<file path="config.mk">
export PLATFORM = ihp-sg13g2
export DESIGN_NAME = ctrl_pipe
export DESIGN_NICKNAME = d
export VERILOG_FILES = /design/src/rtl/mips_ctrl_pkg.sv /design/src/rtl/ctrl_stage_reg.sv /design/src/rtl/ctrl_pipe.sv
export SDC_FILE = /design/constraint.sdc
export NUM_CORES = 1
export LEC_CHECK = 0
export ABC_AREA = 1
export BUFFER_PORTS_ARGS = -buffer_cell sg13g2_buf_4
export CAP_MARGIN = 15
export CORE_MARGIN = 22
export CORE_UTILIZATION = 53
export CTS_BUF_LIST = sg13g2_buf_8
export DETAILED_ROUTE_END_ITERATION = 7
export GPL_ROUTABILITY_DRIVEN = 0
export HOLD_SLACK_MARGIN = 0.03
export PLACE_DENSITY = 0.8
export RECOVER_POWER = 25
export SLEW_MARGIN = 20
export SYNTH_ARGS = -nofsm -noshare
export SYNTH_HDL_FRONTEND = slang
export SYNTH_HIERARCHICAL = 1
export SYNTH_SLANG_ARGS = --single-unit
</file>
<file path="constraint.sdc">
create_clock -name clk -period 0.8 [get_ports clk]
set_input_delay 0.16 -clock clk [delete_from_list [all_inputs] [get_ports clk]]
set_output_delay 0.16 -clock clk [all_outputs]
set_load 0.01 [all_outputs]
</file>
<file path="src/rtl/mips_ctrl_pkg.sv">
`default_nettype none
// ============================================================================
// Module      : mips_ctrl_pkg
// Description : Shared definitions for the five-stage MIPS control path.
//               Holds the bundle widths, bit positions inside each bundle,
//               bubble constants, the stage-register layouts and the opcode
//               values shared with the decode-stage control unit.
// Revision    : 1.0 - initial release
// ============================================================================
package mips_ctrl_pkg;

    // ---------------------------------------------------------------- widths
    localparam int WB_W  = 2;   // {RegWrite, MemtoReg}
    localparam int M_W   = 3;   // {Branch, MemRead, MemWrite}
    localparam int EX_W  = 4;   // {RegDst, ALUOp[1:0], ALUSrc}
    localparam int REG_W = 5;   // register number

    // ---------------------------------------------------------- bit positions
    localparam int WB_REGWRITE = 1;
    localparam int WB_MEMTOREG = 0;
    localparam int M_BRANCH    = 2;
    localparam int M_MEMREAD   = 1;
    localparam int M_MEMWRITE  = 0;
    localparam int EX_REGDST   = 3;
    localparam int EX_ALUSRC   = 0;

    // ------------------------------------------------------- bubble constants
    localparam logic [WB_W-1:0]  WB_BUBBLE  = '0;
    localparam logic [M_W-1:0]   M_BUBBLE   = '0;
    localparam logic [EX_W-1:0]  EX_BUBBLE  = '0;
    localparam logic [REG_W-1:0] REG_ZERO   = '0;

    // ----------------------------------------- opcodes (decode control unit)
    localparam logic [5:0] OP_RTYPE = 6'h00;
    localparam logic [5:0] OP_J     = 6'h02;
    localparam logic [5:0] OP_BEQ   = 6'h04;
    localparam logic [5:0] OP_ADDI  = 6'h08;
    localparam logic [5:0] OP_LW    = 6'h23;
    localparam logic [5:0] OP_SW    = 6'h2B;

    // ------------------------------------------------- stage register layouts
    typedef struct packed {
        logic [WB_W-1:0]  wb;
        logic [M_W-1:0]   m;
        logic [EX_W-1:0]  ex;
        logic [REG_W-1:0] rs;
        logic [REG_W-1:0] rt;
        logic [REG_W-1:0] rd;
        logic             valid;
    } idex_t;

    typedef struct packed {
        logic [WB_W-1:0]  wb;
        logic [M_W-1:0]   m;
        logic [REG_W-1:0] dest;
        logic             valid;
    } exmem_t;

    typedef struct packed {
        logic [WB_W-1:0]  wb;
        logic [REG_W-1:0] dest;
        logic             valid;
    } memwb_t;

    localparam int IDEX_W  = $bits(idex_t);
    localparam int EXMEM_W = $bits(exmem_t);
    localparam int MEMWB_W = $bits(memwb_t);

    // ------------------------------------------------------------- sanitising
    // MemtoReg is meaningless without RegWrite; clear it so downstream
    // stages never see a don't-care bit.
    function automatic logic [WB_W-1:0] sanitize_wb(input logic [WB_W-1:0] wb);
        logic [WB_W-1:0] r;
        r              = wb;
        r[WB_MEMTOREG] = wb[WB_REGWRITE] & wb[WB_MEMTOREG];
        return r;
    endfunction

    // RegDst only selects a write destination; without RegWrite it is cleared.
    function automatic logic [EX_W-1:0] sanitize_ex(input logic [EX_W-1:0] ex,
                                                    input logic            regwrite);
        logic [EX_W-1:0] r;
        r            = ex;
        r[EX_REGDST] = regwrite & ex[EX_REGDST];
        return r;
    endfunction

endpackage : mips_ctrl_pkg
`default_nettype wire

</file>
<file path="src/rtl/ctrl_stage_reg.sv">
`default_nettype none
// ============================================================================
// Module      : ctrl_stage_reg
// Description : Generic pipeline stage register. Priority is
//               rst > bubble > load; both rst and bubble clear the register
//               to all zeros, which is the bubble encoding of every stage.
// Revision    : 1.0 - initial release
//
// Ports
//   clk       in  1      rising-edge clock
//   rst       in  1      synchronous active-high reset
//   bubble_i  in  1      replace contents with a bubble this edge
//   load_i    in  1      capture d_i this edge
//   d_i       in  WIDTH  next stage contents
//   q_o       out WIDTH  current stage contents
// ============================================================================
module ctrl_stage_reg
    import mips_ctrl_pkg::*;
#(
    parameter int WIDTH = 8
) (
    input  logic             clk,
    input  logic             rst,
    input  logic             bubble_i,
    input  logic             load_i,
    input  logic [WIDTH-1:0] d_i,
    output logic [WIDTH-1:0] q_o
);

    logic [WIDTH-1:0] stage_q;
    logic [WIDTH-1:0] stage_d;

    always_comb begin
        stage_d = stage_q;
        if (bubble_i) begin
            stage_d = '0;
        end else if (load_i) begin
            stage_d = d_i;
        end
    end

    always_ff @(posedge clk) begin
        if (rst) begin
            stage_q <= '0;
        end else begin
            stage_q <= stage_d;
        end
    end

    assign q_o = stage_q;

endmodule : ctrl_stage_reg
`default_nettype wire

</file>
<file path="src/rtl/ctrl_pipe.sv">
`default_nettype none
// ============================================================================
// Module      : ctrl_pipe
// Description : Control-bundle carrier for the five-stage MIPS core. Moves the
//               WB/M/EX bundles from decode through ID/EX, EX/MEM and MEM/WB,
//               inserts a single bubble on a load-use hazard and squashes the
//               two younger stages on a taken branch.
// Revision    : 1.0 - initial release
// Config      : CTRL_HAZARD_DETECT_EN - when defined, load-use detection and
//               bubble insertion are built; when undefined, stall is tied low
//               and ID/EX always captures the ID bundle.
//
// Ports
//   clk, rst              clock, synchronous active-high reset
//   id_valid              ID stage holds a real instruction
//   id_wb/id_m/id_ex      decode control bundles
//   id_rs/id_rt/id_rd     register fields of the ID instruction
//   flush                 branch taken (resolved in MEM)
//   stall                 hold PC and IF/ID this cycle
//   ex_ctrl/ex_dest       EX bundle and destination of ID/EX
//   mem_ctrl/mem_dest     M bundle and destination of EX/MEM
//   wb_ctrl/wb_dest       WB bundle and destination of MEM/WB
//   ex/mem/wb_valid       stage holds a real instruction
// ============================================================================
module ctrl_pipe
    import mips_ctrl_pkg::*;
(
    input  logic             clk,
    input  logic             rst,
    input  logic             id_valid,
    input  logic [WB_W-1:0]  id_wb,
    input  logic [M_W-1:0]   id_m,
    input  logic [EX_W-1:0]  id_ex,
    input  logic [REG_W-1:0] id_rs,
    input  logic [REG_W-1:0] id_rt,
    input  logic [REG_W-1:0] id_rd,
    input  logic             flush,
    output logic             stall,
    output logic [EX_W-1:0]  ex_ctrl,
    output logic [REG_W-1:0] ex_dest,
    output logic [M_W-1:0]   mem_ctrl,
    output logic [REG_W-1:0] mem_dest,
    output logic [WB_W-1:0]  wb_ctrl,
    output logic [REG_W-1:0] wb_dest,
    output logic             ex_valid,
    output logic             mem_valid,
    output logic             wb_valid
);

    idex_t  idex_d;
    idex_t  idex_q;
    exmem_t exmem_d;
    exmem_t exmem_q;
    memwb_t memwb_d;
    memwb_t memwb_q;

    logic   w_load_use;
    logic   w_idex_bubble;
    logic   w_exmem_bubble;

    // ------------------------------------------------------------------------
    // ID capture: an invalid slot becomes a bubble, don't-care bits cleared.
    // ------------------------------------------------------------------------
    always_comb begin
        idex_d = '0;
        if (id_valid) begin
            idex_d.wb    = sanitize_wb(id_wb);
            idex_d.m     = id_m;
            idex_d.ex    = sanitize_ex(id_ex, id_wb[WB_REGWRITE]);
            idex_d.rs    = id_rs;
            idex_d.rt    = id_rt;
            idex_d.rd    = id_rd;
            idex_d.valid = 1'b1;
        end
    end

    // ------------------------------------------------------------------------
    // Load-use detection: the load sitting in ID/EX writes rt; a consumer in
    // ID reading that register must wait one cycle. $zero never hazards.
    // ------------------------------------------------------------------------
`ifdef CTRL_HAZARD_DETECT_EN
    always_comb begin
        w_load_use = id_valid
                   && idex_q.m[M_MEMREAD]
                   && (idex_q.rt != REG_ZERO)
                   && ((idex_q.rt == id_rs) || (idex_q.rt == id_rt));
    end
`else
    assign w_load_use = 1'b0;
`endif

    // A taken branch discards the ID instruction anyway, so stalling it would
    // only hold a squashed instruction; reset forces every output low.
    assign stall = w_load_use & ~flush & ~rst;

    assign w_idex_bubble  = stall | flush;
    assign w_exmem_bubble = flush;

    // ------------------------------------------------------------------------
    // Forward paths between stage registers
    // ------------------------------------------------------------------------
    assign ex_dest = idex_q.ex[EX_REGDST] ? idex_q.rd : idex_q.rt;

    always_comb begin
        exmem_d       = '0;
        exmem_d.wb    = idex_q.wb;
        exmem_d.m     = idex_q.m;
        exmem_d.dest  = ex_dest;
        exmem_d.valid = idex_q.valid;
    end

    always_comb begin
        memwb_d       = '0;
        memwb_d.wb    = exmem_q.wb;
        memwb_d.dest  = exmem_q.dest;
        memwb_d.valid = exmem_q.valid;
    end

    // ------------------------------------------------------------------------
    // Stage registers
    // ------------------------------------------------------------------------
    ctrl_stage_reg #(
        .WIDTH (IDEX_W)
    ) u_idex (
        .clk      (clk),
        .rst      (rst),
        .bubble_i (w_idex_bubble),
        .load_i   (1'b1),
        .d_i      (idex_d),
        .q_o      (idex_q)
    );

    ctrl_stage_reg #(
        .WIDTH (EXMEM_W)
    ) u_exmem (
        .clk      (clk),
        .rst      (rst),
        .bubble_i (w_exmem_bubble),
        .load_i   (1'b1),
        .d_i      (exmem_d),
        .q_o      (exmem_q)
    );

    // MEM/WB always advances: on a flush it captures the branch itself.
    ctrl_stage_reg #(
        .WIDTH (MEMWB_W)
    ) u_memwb (
        .clk      (clk),
        .rst      (rst),
        .bubble_i (1'b0),
        .load_i   (1'b1),
        .d_i      (memwb_d),
        .q_o      (memwb_q)
    );

    // rs travels with the instruction for the forwarding unit outside this
    // block; nothing here consumes it.
    logic w_unused_ok;
    assign w_unused_ok = ^idex_q.rs;

    // ------------------------------------------------------------------------
    // Outputs
    // ------------------------------------------------------------------------
    assign ex_ctrl   = idex_q.ex;
    assign ex_valid  = idex_q.valid;
    assign mem_ctrl  = exmem_q.m;
    assign mem_dest  = exmem_q.dest;
    assign mem_valid = exmem_q.valid;
    assign wb_ctrl   = memwb_q.wb;
    assign wb_dest   = memwb_q.dest;
    assign wb_valid  = memwb_q.valid;

endmodule : ctrl_pipe
`default_nettype wire

</file>
==> results of run 1 <==
[layer usage]
layer   GRT usage  routed length [um]  up-vias
Metal5          0                   0        -
Metal4          0                  90        0
Metal3     0.0775                2770       16
Metal2      0.144                4010      716
Metal1          -                   -     1126
[layout by cell type (no fill, tap or decap), drive strengths merged]
master  instances
buf            69
dfrbpq         39
inv           100
nand2         149
nor2            3
nor2b          41
tiehi          44
tielo           2
[flip-flops by register name, summed over array words and instances, names as in the netlist]
name         count
u_exmem/q_o     11
u_idex/q_o      20
u_memwb/q_o      8
[worst paths after layout]
path	end	slack (ns)	depth (start not counted)
worst max register to register	u_exmem/q_o[2]$_SDFFE_PP0P_	0.09	8
worst min register to register	u_memwb/q_o[6]$_SDFFE_PP0P_	0.34	4
worst min-delay path	u_exmem/q_o[4]$_SDFFE_PP0P_	0.24	4
worst max-delay path	ex_dest[4]	0.003	4
[power breakdown]
part / switching (mW) / internal [mW] / total (mW)
Clock: 0.499 / 0.828 / 1.33
Combinational: 0.237 / 0.272 / 0.509
Sequential: 0.0242 / 2.72 / 2.75
Total: 0.759 / 3.82 / 4.58
[metrics by stage]
| stage | utilization | hold WS, ns |
|---|---|---|
| detailed placement | 0.636 | 0.336 |
| finish | 0.661 | 0.240 |
| global route | 0.661 | 0.239 |
| CTS | 0.666 | 0.208 |
| global placement | 0.636 | 0.332 |
| floorplan | - | 0.280 |
[tightest hold or removal path: cells and delay by family]
kind,cells,cell delay (ns)
buffers and inverters,1,0.07
AND/OR/NAND/NOR,3,0.15
[layout make-up]
| class | count | area, um2 | share of cell area |
|---|---|---|---|
| Multi-Input combinational cell | 193 | 1730 | 0.310 |
| Sequential cell | 39 | 1910 | 0.342 |
| Timing Repair Buffer | 60 | 835 | 0.149 |
| Clock buffer | 9 | 212 | 0.0380 |
| Tie cell | 46 | 334 | 0.0598 |
| Inverter | 99 | 553 | 0.0991 |
| Clock inverter | 1 | 5.44 | 0.000975 |
[timing repair]
item,CTS,global route
hold endpoints to repair,0,0
setup buffers,2,2
resized for setup,7,0
setup endpoints to repair,6,6
==> results.txt, run 1 <==
routed len/inst -> 15.4 um
Max Fclk -> 1250 MHz
Initial Util -> 0.549
GRT Overall Usage -> 0.0533
Ant. Diodes -> 0
HP Class -> in2reg
CP max stage cell -> dfrbpq_2
Worst-path clk slew -> 0.03 ns
largest net degree at the start of global routing -> 22
grt ovf -> 0
DR iter-0 viols -> 80
Final Hold Vio Count -> 0
Final Cycle Share -> 0.996
PnR Total Power -> 4.58 mW
CP arrival -> 0.64 ns
max_cap viols -> 0
share of cells above drive strength 1 -> 0.306
crit path capture type -> output pin
TNS Setup -> 0 ns
Hold Buf Count CTS -> 0
Placed Area -> 0.00537 mm2
final worst slack -> 0.00314 ns
RSZ-0062 raised after global routing -> yes
clk buf depth -> 2
fin cells -> 447
placed cell count -> 433
first-pass GRT wire length -> 11300 um
DRT Wirelength -> 6870 um
worst-skew pair later-pin latency -> 0.17 ns
Rows -> 24
Chip Width -> 138 um
placeable core area -> 0.00845 mm2
vias in the first global route -> 1921
area grow syn2layout -> 20.5%
hold path start -> flush
filler cell count in the final layout -> 468
maximum VDD drop -> 9.92 mV
vias per cell -> 4.16
HPWL Detailed -> 5440 um
DP Worst Slack -> 0.0674 ns
Worst Tran Pin Value -> 0.297 ns
Worst Path Required -> 0.64 ns
worst-path cell chain -> inv_4, nand2_1, nand2_2, buf_4
Worst setup SP type -> register
Crit path max-delay family -> flip-flops
CTS H-tree depth -> 3
Mapped Cells -> 350
Worst Setup SP -> u_idex/q_o[19]$_SDFFE_PP0P_
Final setup viols -> 0
Buf+Inv Stages, Crit Path -> 2
Post-Syn Area -> 0.00463 mm2
First-pass DRT Iterations -> 4
max-fanout violation count -> 0
initial antenna violation count -> 0
synth warn -> 6
Setup Crit Path Kind -> reg2out
num ports -> 56
CTS tree -> done
# Taps -> 0
fin area -> 0.00558 mm2
Final Critical Period -> 0.797 ns
root buffer cell -> buf_8
Final Max Slew Viols -> 0
worst-path fanout max -> 7
Worst R2R Start -> u_idex/q_o[19]$_SDFFE_PP0P_
Layout Nets -> 476
worst stage delay on the critical path -> 0.22 ns
Slew HR -> 0.882
via count -> 1858
CTS Sinks -> 39
chip height -> 138 um
CTS buffer count -> 9
Avg Cell Area, Syn -> 13.2 um2
outcome -> complete, no violations
LEAKAGE -> 210 nW
die area -> 0.0189 mm2
worst clock skew -> 0.00200 ns
port bufs -> 49
PD cells -> 821 mW/mm2
post-route ant nets -> 0
DRC errors left -> 0
(Power assumes the default switching activity.)
==> run 2: changes to the inputs <==
Settings changed: ABC_AREA 1 to 0, CORE_UTILIZATION 53 to 51, PLACE_DENSITY 0.8 to 0.79.
==> run 2 against run 1 <==
  * The run now ends with setup timing unresolved
  * Critical endpoint is now ex_dest[3]
  * Largest power group unchanged
  * Combinational power shrank 50%
  * Critical path type unchanged
  * Total power fell by 7.6%
  * Sequential power decreased by 3%
  * Largest cell class unchanged
==> results.txt, run 2 <==
WP depth -> 2
worst-path fanout max -> 7
LEAKAGE -> 175 nW
CTS H-tree depth -> 3
Slew HR -> 0.915
HPWL Detailed -> 4620 um
Hold Buf Count CTS -> 0
CTS Sinks -> 39
worst clock skew -> 0.00118 ns
HP Class -> in2reg
commonest non-fill, non-tap cells in the layout -> 51 x tiehi, 48 x buf_4, 39 x nand2b_1
Critical R2R Capture -> u_exmem/q_o[4]$_SDFFE_PP0P_
CP max stage cell -> dfrbpq_2
CTS tree -> done
Worst Setup SP -> u_idex/q_o[19]$_SDFFE_PP0P_
max reg flops -> 20
synth warn -> 6
Worst Tran Pin Value -> 0.214 ns
DRT Wirelength -> 5920 um
routed len/inst -> 19.1 um
failing checks -> setup timing
Rows -> 22
Final setup viols -> 5
Sequential cell area -> 0.00191 mm2
PD cells -> 884 mW/mm2
filler cell count in the final layout -> 356
placed cell count -> 292
clk buf depth -> 2
Avg Cell Area, Syn -> 18.4 um2
vias in the first global route -> 1539
# Taps -> 0
root buffer cell -> buf_8
max_cap viols -> 0
Initial Util -> 0.530
worst-path cell chain -> mux2_1, buf_4
num ports -> 56
Final Hold Vio Count -> 0
Setup Crit Path Kind -> reg2out
CTS buffer count -> 9
maximum VDD drop -> 10.2 mV
area grow syn2layout -> 27.3%
Max Fclk -> 1180 MHz
die area -> 0.0169 mm2
First-pass DRT Iterations -> 4
first-pass GRT wire length -> 9460 um
commonest non-fill, non-tap cell in the layout -> tiehi
multi-input logic area -> 0.00144 mm2
max-fanout violation count -> 0
Chip Width -> 130 um
DR iter-0 viols -> 40
TNS Setup -> -0.192 ns
RSZ-0062 raised after global routing -> yes
Worst-path clk slew -> 0.03 ns
via count -> 1433
worst-skew pair later-pin latency -> 0.17 ns
Worst setup SP type -> register
Final Critical Period -> 0.847 ns
Worst Path Required -> 0.64 ns
final worst slack -> -0.0468 ns
port bufs -> 49
CP arrival -> 0.69 ns
worst stage delay on the critical path -> 0.23 ns
share of cells above drive strength 1 -> 0.290
post-route ant nets -> 0
chip height -> 130 um
Final Max Slew Viols -> 0
Layout Nets -> 339
crit path capture type -> output pin
end of the critical path -> ex_dest[3]
largest net degree at the start of global routing -> 41
Buf+Inv Stages, Crit Path -> 1
GRT Overall Usage -> 0.0510
fin cells -> 310
Ant. Diodes -> 0
outcome -> finished, violations left
Mapped Cells -> 205
Final Cycle Share -> 1.06
grt ovf -> 0
vias per cell -> 4.62
Crit path max-delay family -> flip-flops
Worst R2R Start -> u_idex/q_o[19]$_SDFFE_PP0P_
initial antenna violation count -> 0
Post-Syn Area -> 0.00376 mm2
R2R depth -> 5
placeable core area -> 0.00711 mm2
DRC errors left -> 0
Worst R2R Setup Slack -> 0.01 ns
==> run 2: timing repair <==
action / CTS / global route
pin swaps: 0 / 1
gates resized for setup: 1 / 3
setup buffers: 6 / 2
gates cloned: 0 / 0
endpoints found under the hold margin: 0 / 0
endpoints found under the setup margin: 5 / 5
==> run 2: metal layers <==
| metal | part of all wire | up-vias | track usage | wire length [um] |
|---|---|---|---|---|
| Metal5 | 0 | - | 0 | 0 |
| Metal4 | 0.0059 | 0 | 0 | 35 |
| Metal3 | 0.44 | 6 | 0.0804 | 2630 |
| Metal2 | 0.55 | 585 | 0.130 | 3260 |
| Metal1 | - | 842 | - | - |
==> run 2: per-stage QoR <==
stage	util	total power [mW]	hold WS [ns]	worst slack, ns	cell area, um2
4_1_cts	0.677	4.27	0.213	-0.0595	4810
6_report	0.674	4.23	0.222	-0.0468	4790
2_1_floorplan	-	2.92	0.266	0.0954	4110
5_1_grt	0.674	4.37	0.213	-0.0873	4790
3_3_place_gp	0.640	2.94	0.289	0.0436	4550
3_5_place_dp	0.640	2.95	0.292	0.0335	4550
==> run 2: report_power, final <==
group,internal [mW],switching [mW]
combinational,0.136,0.121
sequential,2.67,0.00766
clock,0.827,0.473
total,3.63,0.602
==> run 2: final cells by class <==
type,instances,share of cell area
sequential,39,0.399
timing repair buffer,64,0.174
tie,53,0.0803
clock inverter,1,0.00114
clock buffer,9,0.0443
multi-input combinational,144,0.301
==> run 2: how the worst min path moves through the flow <==
stage                                           start                          end  slack, ns  cells past startpoint
after floorplan                              id_valid   u_idex/q_o[0]$_SDFFE_PP0P_       0.27                      2
after global placement    u_idex/q_o[23]$_SDFFE_PP0P_  u_exmem/q_o[9]$_SDFFE_PP0P_       0.29                      2
after detailed placement  u_idex/q_o[23]$_SDFFE_PP0P_  u_exmem/q_o[9]$_SDFFE_PP0P_       0.29                      2
after CTS                                     id_m[2]  u_idex/q_o[22]$_SDFFE_PP0P_       0.21                      4
after global routing                          id_m[2]  u_idex/q_o[22]$_SDFFE_PP0P_       0.21                      4
final                                         id_m[2]  u_idex/q_o[22]$_SDFFE_PP0P_       0.22                      4
==> run 2: worst register-to-register path: stages (launching register included) <==
cell	delay, ns
dfrbpq_2	0.23
mux2_1	0.20
buf_1	0.09
buf_2	0.08
nand2_2	0.03
a21oi_2	0.04
==> run 3: changes to the inputs <==
Settings changed: SKIP_LAST_GASP set to 1.
==> run 3 against run 2 <==
  * The run still ends with setup timing unresolved
  * Critical path depth is the same
  * Combinational power about the same
  * Hold slack about the same
  * Routed wire length decreased by 0.14%
  * Die area did not move
  * First-iteration DRC count grew 13%
  * Clock skew is essentially flat
==> results.txt, run 3 (synthesis gave the netlist of run 2 again) <==
CP max stage cell -> dfrbpq_2
post-route ant nets -> 0
Max Fclk -> 1180 MHz
DRC errors left -> 0
Worst-path clk slew -> 0.03 ns
PD cells -> 886 mW/mm2
Worst Hold Depth -> 4
fin cells -> 310
HP Class -> in2reg
worst clock skew -> 0.00102 ns
vias in the first global route -> 1539
filler cell count in the final layout -> 354
crit path capture type -> output pin
fin util -> 0.673
Final setup viols -> 6
max_cap viols -> 0
placed cell count -> 292
R2R depth -> 5
clk buf depth -> 2
CTS buffer count -> 9
DP Worst Slack -> 0.0335 ns
grt ovf -> 0
via count -> 1440
worst-path cell chain -> mux2_1, buf_4
Final Max Slew Viols -> 0
Ant. Diodes -> 0
Setup Crit Path Kind -> reg2out
commonest non-fill, non-tap cell in the layout -> tiehi
placeable core area -> 0.00711 mm2
initial antenna violation count -> 0
routed len/inst -> 19.1 um
worst stage delay on the critical path -> 0.23 ns
root buffer cell -> buf_8
vias per cell -> 4.65
failing checks -> setup timing
chip height -> 130 um
outcome -> finished, violations left
Int Power -> 3.63 mW
sequential share of power -> 0.632
Layout Nets -> 339
Metal4 Use GR -> 0
first-pass GRT wire length -> 9460 um
worst-skew pair later-pin latency -> 0.17 ns
clock share of power -> 0.308
Slew HR -> 0.915
maximum VDD drop -> 9.81 mV
Worst setup SP type -> register
die area -> 0.0169 mm2
Net Sw Frac -> 0.142
DRT Wirelength -> 5910 um
Metal2 Use GR -> 0.130
First-pass DRT Iterations -> 4
largest net degree at the start of global routing -> 41
LEAKAGE -> 176 nW
Metal3 usage -> 0.0804
Chip Width -> 130 um
share of power burned in combinational logic -> 0.060
Worst Path Required -> 0.64 ns
Final Critical Period -> 0.848 ns
Final Cycle Share -> 1.06
CP arrival -> 0.69 ns
Rows -> 22
max reg flops -> 20
area grow syn2layout -> 27.0%
final worst slack -> -0.0477 ns
Initial Util -> 0.530
worst-path fanout max -> 7
CTS H-tree depth -> 3
max-fanout violation count -> 0
num ports -> 56
share of cells above drive strength 1 -> 0.281
Worst Tran Pin Value -> 0.214 ns
PnR Total Power -> 4.24 mW
HPWL Detailed -> 4620 um
GRT Max-Usage Layer -> Metal2
Final Hold Vio Count -> 0
CTS Sinks -> 39
RSZ-0062 raised after global routing -> yes
CTS tree -> done
# Taps -> 0
GRT Overall Usage -> 0.0510
commonest non-fill, non-tap cells in the layout -> 51 x tiehi, 48 x buf_4, 39 x nand2b_1, 39 x nand2_1, 38 x dfrbpq_1
port bufs -> 49
switching power -> 0.603 mW
DR iter-0 viols -> 45
==> run 3: cell count changes in the layout (fill, tap and decap cells not counted) <==
cell / change
buf_1: +1
nand2_1: +2
buf_2: -1
nand2_2: -2
==> run 3: stage by stage <==
stage                     hold slack [ns]  area (um2)  TNS [ns]
after floorplan                     0.266        4110         0
after global placement              0.289        4550         0
after detailed placement            0.292        4550         0
after CTS                           0.213        4810    -0.273
after global routing                0.213        4780    -0.459
final                               0.222        4780    -0.201
==> run 3: timing repair <==
| action | CTS | global route |
|---|---|---|
| gates resized for setup | 1 | 0 |
| setup buffers | 6 | 2 |
| hold buffers | 0 | 0 |
| endpoints found under the setup margin | 5 | 5 |
==> run 3: worst paths after layout <==
check | slack (ns) | start | endpoint
min | 0.22 | id_m[2] | u_idex/q_o[22]$_SDFFE_PP0P_
max reg2reg | -0.01 | u_idex/q_o[19]$_SDFFE_PP0P_ | u_exmem/q_o[4]$_SDFFE_PP0P_
min reg2reg | 0.30 | u_idex/q_o[22]$_SDFFE_PP0P_ | u_exmem/q_o[8]$_SDFFE_PP0P_
max | -0.05 | u_idex/q_o[19]$_SDFFE_PP0P_ | ex_dest[3]
==> run 3: layout make-up <==
cell class	count	area, um2	area share
Timing Repair Buffer	64	831	0.174
Clock buffer	9	212	0.0444
Sequential cell	39	1910	0.400
Multi-Input combinational cell	144	1440	0.300
Clock inverter	1	5.44	0.00114
Tie cell	53	385	0.0805
==> run 3: power by group through the flow <==
stage	clock network, mW	registers, mW	logic [mW]
2_1_floorplan	0	2.70	0.217
3_3_place_gp	0	2.70	0.244
3_5_place_dp	0	2.70	0.247
4_1_cts	1.34	2.68	0.250
5_1_grt	1.41	2.68	0.283
6_report	1.30	2.68	0.256
==> run 3: routing by layer <==
layer   part of all wire  wire length (um)
Metal5                 0                 0
Metal4            0.0059                35
Metal3              0.44              2630
Metal2              0.55              3240
==> run 3: critical path, delay by kind of cell (launching register included) <==
| kind | cells | cell delay (ns) |
|---|---|---|
| mux | 1 | 0.20 |
| flops | 1 | 0.23 |
| buf+inv | 1 | 0.09 |
